<file path="config.mk">
export PLATFORM = asap7
export DESIGN_NAME = fn_sw_arb
export DESIGN_NICKNAME = d
export VERILOG_FILES = /design/src/rtl/fn_sw_arb.sv
export SDC_FILE = /design/constraint.sdc
export NUM_CORES = 1
export LEC_CHECK = 0
export BUFFER_PORTS_ARGS = -buffer_cell BUFx2_ASAP7_75t_R
export CORE_MARGIN = 2
export CORE_UTILIZATION = 34
export CORNER = TC
export CTS_CLUSTER_DIAMETER = 25
export CTS_CLUSTER_SIZE = 20
export DETAILED_ROUTE_END_ITERATION = 10
export GPL_TIMING_DRIVEN = 0
export PLACE_DENSITY = 0.52
export SYNTH_ARGS = -nofsm -noshare
export SYNTH_HDL_FRONTEND = slang
export SYNTH_SLANG_ARGS = --single-unit
</file>
<file path="constraint.sdc">
# times in ps, capacitances in fF
create_clock -name clk -period 370 [get_ports clk]
set_input_delay 18.5 -clock clk [delete_from_list [all_inputs] [get_ports clk]]
set_output_delay 18.5 -clock clk [all_outputs]
set_load 10 [all_outputs]
</file>
<file path="src/rtl/fn_sw_arb.sv">
// Two-requester round-robin arbiter for the fn_sw 2:1 switch: burst grants,
// a one-cycle dead gap on ownership change, and registered data out.
// Optional switch counter: define FN_SW_ARB_STAT_EN to add the sw_cnt output.
module fn_sw_arb #(
  parameter int DW        = 1,
  parameter int MAX_BURST = 8
) (
  input  logic          clk,
  input  logic          rst,
  input  logic          req_a,
  input  logic          req_b,
  input  logic [DW-1:0] a,
  input  logic [DW-1:0] b,
  output logic          gnt_a,
  output logic          gnt_b,
  output logic          sel,
  output logic [DW-1:0] y,
  output logic          y_vld,
  output logic          busy
`ifdef FN_SW_ARB_STAT_EN
  ,
  output logic [15:0]   sw_cnt
`endif
);

  localparam int CW = $clog2(MAX_BURST);
  localparam logic [CW-1:0] LAST = CW'(MAX_BURST - 1);

  typedef enum logic [1:0] {IDLE, OWN_A, OWN_B, GAP} state_t;

  // Handshake: a channel may drive data while req_x=1; a sample is transferred
  // on every cycle where gnt_x=1 and req_x=1, and appears on y one cycle later.
  state_t          state, state_n;
  logic [CW-1:0]   burst_cnt, cnt_n;
  logic            last_owner, last_n;  // 0 = A, 1 = B
  logic            sel_q, sel_n;
  logic [DW-1:0]   y_q;
  logic            vld_q;
  logic            take;

  always_comb begin
    state_n = state;
    cnt_n   = burst_cnt;
    last_n  = last_owner;
    sel_n   = sel_q;
    case (state)
      IDLE: begin
        if (req_a && (!req_b || last_owner)) begin
          state_n = OWN_A;
          sel_n   = 1'b0;
          cnt_n   = '0;
        end else if (req_b) begin
          state_n = OWN_B;
          sel_n   = 1'b1;
          cnt_n   = '0;
        end
      end
      OWN_A: begin
        if (req_a && burst_cnt != LAST) begin
          cnt_n = burst_cnt + 1'b1;
        end else if (req_b) begin
          state_n = GAP;
          last_n  = 1'b0;
          sel_n   = 1'b1;
          cnt_n   = '0;
        end else if (req_a) begin
          cnt_n = '0;
        end else begin
          state_n = IDLE;
          last_n  = 1'b0;
          cnt_n   = '0;
        end
      end
      OWN_B: begin
        if (req_b && burst_cnt != LAST) begin
          cnt_n = burst_cnt + 1'b1;
        end else if (req_a) begin
          state_n = GAP;
          last_n  = 1'b1;
          sel_n   = 1'b0;
          cnt_n   = '0;
        end else if (req_b) begin
          cnt_n = '0;
        end else begin
          state_n = IDLE;
          last_n  = 1'b1;
          cnt_n   = '0;
        end
      end
      GAP: begin
        // sel already points at the incoming owner; bail to IDLE if it gave up.
        cnt_n = '0;
        if (sel_q ? req_b : req_a) state_n = sel_q ? OWN_B : OWN_A;
        else                       state_n = IDLE;
      end
      default: state_n = IDLE;
    endcase
  end

  assign take = (state == OWN_A && req_a) || (state == OWN_B && req_b);

  always_ff @(posedge clk) begin
    if (rst) begin
      state      <= IDLE;
      burst_cnt  <= '0;
      last_owner <= 1'b1;
      sel_q      <= 1'b0;
      y_q        <= '0;
      vld_q      <= 1'b0;
    end else begin
      state      <= state_n;
      burst_cnt  <= cnt_n;
      last_owner <= last_n;
      sel_q      <= sel_n;
      vld_q      <= take;
      if (take) y_q <= sel_q ? b : a;
    end
  end

`ifdef FN_SW_ARB_STAT_EN
  always_ff @(posedge clk) begin
    if (rst)                                                        sw_cnt <= '0;
    else if (state_n == GAP && state != GAP && sw_cnt != 16'hFFFF) sw_cnt <= sw_cnt + 16'd1;
  end
`endif

  assign gnt_a = (state == OWN_A);
  assign gnt_b = (state == OWN_B);
  assign sel   = sel_q;
  assign y     = y_q;
  assign y_vld = vld_q;
  assign busy  = (state != IDLE);

endmodule

</file>
==> impl_results.md, run 1 <==
* WL/cell at 1.44 um
* Max-slew violations at 0
* Status: completed
* Net Count, Synth at 92
* Skew-Pair Late Insertion Delay at 40 ps
* Final RePlAce weighted congestion at 0.483
* Die height at 9.33 um
* CP arrival at 210 ps
* HP Class: input pin to flip-flop
* GR Layer Usage M4 at 1.48%
* Synthesized area at 9.67 sq um
* Layout Skew at 2.71 ps
* # setup viols final at 0
* Clock Power Share at 19.8%
* CTS buffer count at 3
* Sequential Power Share at 34.5%
* Global route overflow at 0
* Largest net degree at the start of global routing at 11
* Share of cells above drive strength 1 at 35.4%
* TritonCTS clock tree: done
* Distinct cells, synth at 24
* Post-Route WL at 197 um
* Starting Density at 36.0%
* Final #Nets at 106
* #FFs+latches synth at 9
* Worst Setup SP: state[1]$_SDFFE_PP0P_
* M3 WL post-DR at 96 um
* GRT busiest layer: M3
* Int Pwr at 0.0649 mW
* I/O Buffers at 8
* PD cells at 9430 mW/mm^2
* Antenna diodes at 0
* Sequential cell area fraction in the yosys report at 27.1%
* Vias/cell at 5.72
* GR Util M3 at 5.67%
* Setup_tns at 0 ps
* GRT M2 Usage at 5.57%
* NetSw at 0.0456 mW
* Comb pwr share at 45.7%
* Cts repair resizes at 0
* Core footprint at 26.9 sq um
* Max VDD drop at 0.00345 V
* First-pass GRT wire length at 330 um
* Width of the die at 9.33 um
* Util after Layout at 43.6%
* Wire length on M2 at 78 um
* Slew Limit Headroom at 81.6%
* Worst Path Required at 352 ps
* Number of global-route vias before repair at 723
* Clock slew at reported path FFs at 20 ps
* Crit. End Element: output port
* Hold wc startpoint: rst
* Clock buffer depth at 2
* Area Growth Syn to Fin at 21.3%
* DR pass1 iterations at 3
* Post-route ant nets at 0
* MaxCap Viol Count at 0
* CTS HTree Levels at 1
* DP HPWL at 150 um
* Final critical-path share of the clock period at 61.7%
* Kind of critical path: flip-flop to output port
* Crit start category: flip-flop
* Global Route Usage Sum at 2.90%
* Min Tclk post-route at 228 ps
* Mapped Cells at 86
* Fin. Hold Viols at 0
* Fmax at 4380 MHz
* DR WL M4 at 12 um
* RSZ-0062 raised after global routing: no
* Synth warn at 1
* Sw Share at 41.2%
* Synth Area per Inst at 0.112 sq um
* Worst r2r src: state[0]$_SDFFE_PP0P_
* 1st-iter DRT viols at 17
* DRC violations left at 0
* Vias at 783
* Crit-path max FO at 10
* Worst Tran Pin Value at 58.8 ps
* Placement Rows at 19
* I/O Pins at 12
* Die area at 87.1 sq um
* CTS Sinks at 9
* CTS Root Cell: BUFx2
* Leakage power at 9.78 nW
final timing paths:
| path | end | slack [ps] | cells after the start |
|---|---|---|---|
| worst max-delay path | gnt_a | 142 | 3 |
| worst min-delay path | burst_cnt[2]$_SDFFE_PP0P_ | 9 | 3 |
| worst max register to register | burst_cnt[1]$_SDFFE_PP0P_ | 149 | 5 |
| worst min register to register | sel$_SDFFE_PP0P_ | 74 | 2 |
through the flow:
| step | setup slack (ps) | instances | cell area, sq um | power [mW] | hold WS, ps |
|---|---|---|---|---|---|
| detailed placement | 148 | 132 | 11.4 | 0.0900 | 37.0 |
| CTS | 141 | 137 | 11.7 | 0.111 | 7.23 |
| global placement | 148 | 132 | 11.4 | 0.0901 | 37.3 |
| global route | 135 | 137 | 11.7 | 0.115 | 8.20 |
| finish | 142 | 137 | 11.7 | 0.110 | 8.55 |
| floorplan | 145 | 86 | 9.67 | 0.0822 | 34.4 |
cell usage after synthesis:
cell type / number / area [sq um]
AOI21x1: 2 / 0.233
OR2x2: 3 / 0.262
AO221x1: 2 / 0.292
MAJx2: 2 / 0.262
BUFx6f: 2 / 0.292
BUFx2: 1 / 0.0729
OA21x2: 2 / 0.204
AND4x1: 2 / 0.204
NAND2x1: 3 / 0.262
OR3x1: 9 / 0.787
OR2x6: 1 / 0.175
AND2x2: 4 / 0.350
OA211x2: 3 / 0.350
AO21x1: 3 / 0.262
AND5x1: 1 / 0.117
NAND2x2: 1 / 0.146
INVx1: 13 / 0.569
OAI21x1: 3 / 0.350
AND3x1: 9 / 0.787
DFFHQNx1: 9 / 2.62
NOR2x1: 4 / 0.350
BUFx3: 3 / 0.262
OR4x1: 3 / 0.306
OAI22x1: 1 / 0.146
layer usage:
layer	share of wire (%)	up-vias
M7	0	-
M6	0	0
M5	4.6	0
M4	6.1	10
M3	49	42
M2	40	410
M1	-	321
flip-flops by register name (all words and copies together) (netlist names):
register,flops
y_vld,1
burst_cnt,3
state,2
last_owner,1
y,1
sel,1
what timing repair did:
| item | CTS | global route |
|---|---|---|
| hold buffers | 1 | 0 |
| setup buffers | 0 | 0 |
| endpoints found under the hold margin | 3 | 0 |
| setup endpoints to repair | 0 | 0 |
cells in the final DEF (no fill, tap or decap), types with 2 or more instances in the layout:
cell and count:
AND3x1 9, OA211x2 3, AND4x1 2, INVx1 13, MAJx2 2, OAI21x1 3, AND2x2 4, AO221x1 2
BUFx3 3, OR2x2 3, AO21x1 3, NOR2x1 4, AOI21x1 2, DFFHQNx1 9, OR4x1 3, BUFx2 14
OA21x2 2, OR3x1 9, BUFx6f 2, NAND2x1 3
critical path, cell delays in order, from the launching register on:
cell and delay (ps):
DFFHQNx1 71, BUFx3 36, AND2x2 24, BUFx2 36
area by class of cell:
class                      count  area [sq um]
tap                           38          1.11
buffer                         6         0.627
fill                         152          15.1
clock buffer                   4         0.292
inverter                      13         0.569
sequential                     9          2.62
multi-input combinational     58          5.85
timing repair buffer           9         0.656
power by group through the flow:
stage               logic, mW  clock network (mW)  registers [mW]
global placement       0.0508                   0          0.0392
floorplan              0.0435                   0          0.0388
global route           0.0528              0.0235          0.0383
CTS                    0.0510              0.0223          0.0381
detailed placement     0.0507                   0          0.0392
finish                 0.0505              0.0219          0.0381
kinds of logic after synthesis:
kind of cell / after synthesis / synth area share [%]
buffers and inverters: 19 / 12.4
AND/OR/NAND/NOR: 40 / 38.8
adder cells (fa/ha/maj): 2 / 2.71
AO/OA/AOI/OAI: 16 / 19.0
flip-flops: 9 / 27.1
No activity file was read; power rests on OpenSTA's default activity.
==> run 2: changes to the inputs <==
PLACE_DENSITY = 0.54   (was 0.52)
clock period = 185 ps   (was 370 ps; I/O delays follow)
==> impl_results.md, run 2 (synthesized netlist as in run 1, its figures left out) <==
* Sw Share at 39.6%
* Status: finished with violations
* I/O Pins at 12
* Crit start category: flip-flop
* Largest registers: burst_cnt x3, state x2
* Global route overflow at 0
* Worst Tran Pin Value at 51.3 ps
* 1st-iter DRT viols at 30
* Comb pwr share at 51.3%
* PD cells at 18900 mW/mm^2
* Largest register FFs at 3
* Share of cells above drive strength 1 at 46.4%
* Largest net degree at the start of global routing at 11
* Sequential Power Share at 30.7%
* CTS Root Cell: BUFx2
* Fmax at 4790 MHz
* Leakage power at 12.2 nW
* MaxCap Viol Count at 0
* Crit. End Element: flip-flop
* Vias/cell at 5.68
* Highest-count cells in the layout ignoring fill and taps: BUFx3, BUFx2, INVx1, OR3x1
* Int Pwr at 0.149 mW
* Crit path cell chain: BUFx6f -> AND3x1 -> OAI21x1 -> AND5x1 -> AND3x1
* CTS HTree Levels at 1
* Final critical-path share of the clock period at 113%
* Max-slew violations at 0
* I/O Buffers at 8
* Final RePlAce weighted congestion at 0.490
* Post-route ant nets at 0
* Max stage delay cell, worst path: DFFHQNx2
* Delay-heaviest family, CP: simple AND/OR/NAND/NOR gates
* Starting Density at 36.0%
* Slowest stage delay, CP at 75 ps
* RSZ-0062 raised after global routing: yes
* CP arrival at 239 ps
* Setup_tns at -135 ps
* Final #Nets at 117
* # setup viols final at 11
* Slew Limit Headroom at 84.0%
* Clock slew at reported path FFs at 19 ps
* Buf/Inv on CP at 1
* Clock Power Share at 18.0%
* Most used cell, CP: AND3x1
* Global Route Usage Sum at 3.20%
* TritonCTS clock tree: done
* Worst setup margin at -23.8 ps
* Area Growth Syn to Fin at 35.1%
* NetSw at 0.0978 mW
* CTS Sinks at 9
* CTS buffer count at 3
* Layout Skew at 2.35 ps
* Final hold slack at 6.54 ps
* DP HPWL at 149 um
* First-pass GRT wire length at 361 um
* Die area at 87.1 sq um
* Crit-path max FO at 7
* Kind of critical path: flip-flop to flip-flop
* HP Class: input pin to flip-flop
* Die height at 9.33 um
* Number of global-route vias before repair at 766
* WL/cell at 1.45 um
* Clock buffer depth at 2
* Vias at 841
* Most flops, register: burst_cnt
* Min Tclk post-route at 209 ps
* Placement Rows at 19
* Worst Path Required at 215 ps
* Power Total at 0.247 mW
* Core footprint at 26.9 sq um
* Fin. Hold Viols at 0
* Antenna diodes at 0
* Post-Route WL at 214 um
* Width of the die at 9.33 um
* Post-Place Setup Slack at -38.0 ps
* Failing checks: setup timing
* Skew-Pair Late Insertion Delay at 40 ps
* DRC violations left at 0
* Max VDD drop at 0.00752 V
* Fill cells at 159
* DR pass1 iterations at 4
-- run 2: cell count changes in the layout (fill, tap and decap cells not counted), sizes merged --
cell  previous run  this run
BUF             19        30
-- run 2: metal layers --
layer | wire length (um) | track usage, %
M4 | 22 | 1.11
M3 | 114 | 6.51
M7 | 0 | 0
M6 | 0 | 0
M2 | 67 | 6.53
M5 | 9 | 1.36
-- run 2: layout make-up --
class,count,area [sq um],area share [%]
Buffer,6,0.700,5.36
Tap cell,38,1.11,8.48
Timing Repair Buffer,20,1.79,13.7
Multi-Input combinational cell,58,5.92,45.3
Clock buffer,4,0.292,2.23
Sequential cell,9,2.64,20.2
Inverter,13,0.612,4.69
-- run 2: what timing repair did --
item | 4_1_cts | 5_1_grt
endpoints found under the hold margin | 4 | 0
setup buffers | 9 | 0
gates resized for setup | 11 | 1
hold buffers | 3 | 0
setup endpoints to repair | 12 | 12
pin swaps | 6 | 6
-- run 2: final timing paths --
kind                              start                    end  slack [ps]  cells past startpoint
setup / recovery  state[1]$_SDFFE_PP0P_  state[0]$_SDFFE_PP0P_         -24                      5
hold / removal                    req_b  state[1]$_SDFFE_PP0P_           7                      3
setup reg to reg  state[1]$_SDFFE_PP0P_  state[0]$_SDFFE_PP0P_         -24                      5
hold reg to reg        sel$_SDFFE_PP0P_       sel$_SDFFE_PP0P_          76                      2
-- run 2: worst reg2reg max path, stage delays in order, from the launching register on --
cell	delay [ps]
DFFHQNx2	75
BUFx6f	29
AND3x1	21
OAI21x1	8
AND5x1	41
AND3x1	26
-- run 2: metrics by stage --
stage	cells	cell area, sq um	util (%)
after floorplan	86	9.68	-
after global placement	132	11.4	42.3
after detailed placement	132	11.4	42.3
after CTS	148	13.0	48.6
after global routing	148	13.1	48.6
final	148	13.1	48.6
-- run 2: power groups by stage --
stage          Clock (mW)  Sequential, mW  Combinational, mW
3_5_place_dp            0          0.0786              0.101
6_report           0.0444          0.0758              0.127
5_1_grt            0.0464          0.0762              0.132
3_3_place_gp            0          0.0786              0.101
2_1_floorplan           0          0.0778             0.0869
4_1_cts            0.0446          0.0753              0.127
==> run 3: changes to the inputs <==
CORE_UTILIZATION = 35   (was 34)
PLACE_DENSITY = 0.55   (was 0.54)
SKIP_LAST_GASP = 1   (was default)
==> impl_results.md, run 3 (synthesized netlist as in run 1, its figures left out) <==
* Top Layer Used: M5
* M3 WL post-DR at 101 um
* R2R Setup Slk at -23 ps
* Failing checks: setup timing
* Leakage power at 13.0 nW
* Util after Layout at 53.2%
* FF-to-FF path depth at 5
* Crit-path max FO at 5
* Max VDD drop at 0.00709 V
* HP Class: input pin to flip-flop
* Largest net degree at the start of global routing at 11
* CTS buffer count at 3
* Post-Place Setup Slack at -37.5 ps
* Placement Rows at 18
* Clock buffer depth at 2
* Final critical-path share of the clock period at 113%
* Hold Path End: state[1]$_SDFFE_PP0P_
* Wire length on M2 at 82 um
* WL/cell at 1.40 um
* # setup viols final at 11
* Hold wc startpoint: req_b
* Skew-Pair Late Insertion Delay at 39 ps
* Largest registers: burst_cnt x3, state x2
* DRC violations left at 0
* Worst Path Required at 215 ps
* Die height at 9.26 um
* Final Cell Area at 13.4 sq um
* Post-Route WL at 205 um
* Worst setup margin at -23.3 ps
* MaxCap Viol Count at 0
* Max-slew violations at 0
* DR WL M4 at 7 um
* Final #Nets at 117
* Sequential Power Share at 30.3%
* Comb pwr share at 52.8%
* Min Tclk post-route at 208 ps
* Width of the die at 9.26 um
* Kind of critical path: flip-flop to flip-flop
* Antenna diodes at 0
* Crit. End Element: flip-flop
* PD cells at 18800 mW/mm^2
* Most flops, register: burst_cnt
* Worst r2r src: state[1]$_SDFFE_PP0P_
* Clock slew at reported path FFs at 19 ps
* Fin. Hold Viols at 0
* CTS Root Cell: BUFx2
* Highest-count cells in the layout ignoring fill and taps: BUFx2, INVx1, OR3x1, BUFx3
* CTS Sinks at 9
* Slew Limit Headroom at 84.0%
* CP arrival at 238 ps
* WHS Path Cells at 3
* Global route overflow at 0
* Fmax at 4800 MHz
* Post-placement cell area at 11.3 sq um
* NetSw at 0.0972 mW
* Worst Tran Pin Value at 51.3 ps
* CTS HTree Levels at 1
* I/O Buffers at 8
* Die area at 85.7 sq um
* RSZ-0062 raised after global routing: yes
* Core footprint at 25.2 sq um
* First-pass GRT wire length at 349 um
* Status: finished with violations
* Vias/cell at 5.42
* DP HPWL at 150 um
* 1st-iter DRT viols at 23
* Int Pwr at 0.155 mW
* Largest register FFs at 3
* Post-route ant nets at 0
* I/O Pins at 12
* Global Route Usage Sum at 3.14%
* Vias at 792
* Setup_tns at -125 ps
* Number of global-route vias before repair at 799
* Final RePlAce weighted congestion at 0.482
* Commonest non-fill, non-tap cell in the layout: BUFx2
* Share of cells above drive strength 1 at 48.2%
* Clock Power Share at 17.0%
* Reg-to-Reg End: state[0]$_SDFFE_PP0P_
* Layout Skew at 2.24 ps
* TritonCTS clock tree: done
* Crit start category: flip-flop
* Area Growth Syn to Fin at 38.6%
* Starting Density at 38.4%
* Final hold slack at 8.55 ps
* Sw Share at 38.6%
* DR pass1 iterations at 3
==> run 3: stage by stage <==
stage	power [mW]	instances
2_1_floorplan	0.165	86
3_3_place_gp	0.180	130
3_5_place_dp	0.180	130
4_1_cts	0.252	145
5_1_grt	0.261	146
6_report	0.252	146
==> run 3: power by group through the flow <==
stage | clock network [mW] | registers, mW | logic (mW)
2_1_floorplan | 0 | 0.0778 | 0.0869
3_3_place_gp | 0 | 0.0786 | 0.101
3_5_place_dp | 0 | 0.0785 | 0.102
4_1_cts | 0.0431 | 0.0761 | 0.133
5_1_grt | 0.0462 | 0.0765 | 0.138
6_report | 0.0428 | 0.0762 | 0.133
==> run 3: repair_timing <==
| item | 4_1_cts | 5_1_grt |
|---|---|---|
| setup buffers | 8 | 1 |
| setup endpoints to repair | 12 | 12 |
| gates cloned | 1 | 0 |
| hold buffers | 3 | 0 |
| hold endpoints to repair | 4 | 0 |
| pin swaps | 9 | 2 |
| gates resized for setup | 21 | 1 |
==> run 3: per-layer routing <==
| metal | GRT usage (%) | vias up |
|---|---|---|
| M7 | 0 | - |
| M6 | 0 | 0 |
| M5 | 2.40 | 0 |
| M4 | 0.652 | 12 |
| M3 | 6.36 | 26 |
| M2 | 5.89 | 411 |
| M1 | - | 343 |
==> run 3: layout make-up <==
| cell class | count | area (sq um) |
|---|---|---|
| Sequential cell | 9 | 2.65 |
| Tap cell | 36 | 1.05 |
| Buffer | 5 | 0.671 |
| Inverter | 13 | 0.612 |
| Multi-Input combinational cell | 58 | 6.04 |
| Fill cell | 149 | 11.8 |
| Timing Repair Buffer | 21 | 2.08 |
| Clock buffer | 4 | 0.292 |
==> run 3: worst max path at each step <==
stage                          startpoint               endpoint  slack [ps]  cells past startpoint
detailed placement  state[0]$_SDFFE_PP0P_         y$_SDFFE_PP0P_         -37                      5
finish              state[1]$_SDFFE_PP0P_  state[0]$_SDFFE_PP0P_         -23                      5
CTS                 state[1]$_SDFFE_PP0P_  state[0]$_SDFFE_PP0P_         -23                      5
global placement    state[0]$_SDFFE_PP0P_         y$_SDFFE_PP0P_         -38                      5
global route        state[1]$_SDFFE_PP0P_  state[0]$_SDFFE_PP0P_         -29                      5
floorplan           state[1]$_SDFFE_PP0P_  state[0]$_SDFFE_PP0P_         -38                      4
==> run 3: critical path: stages (launching register included) <==
cell and delay [ps]:
DFFHQNx2 78, BUFx6f 28, AND3x1 18, OAI21x1 8, AND5x1 41, AND3x1 25
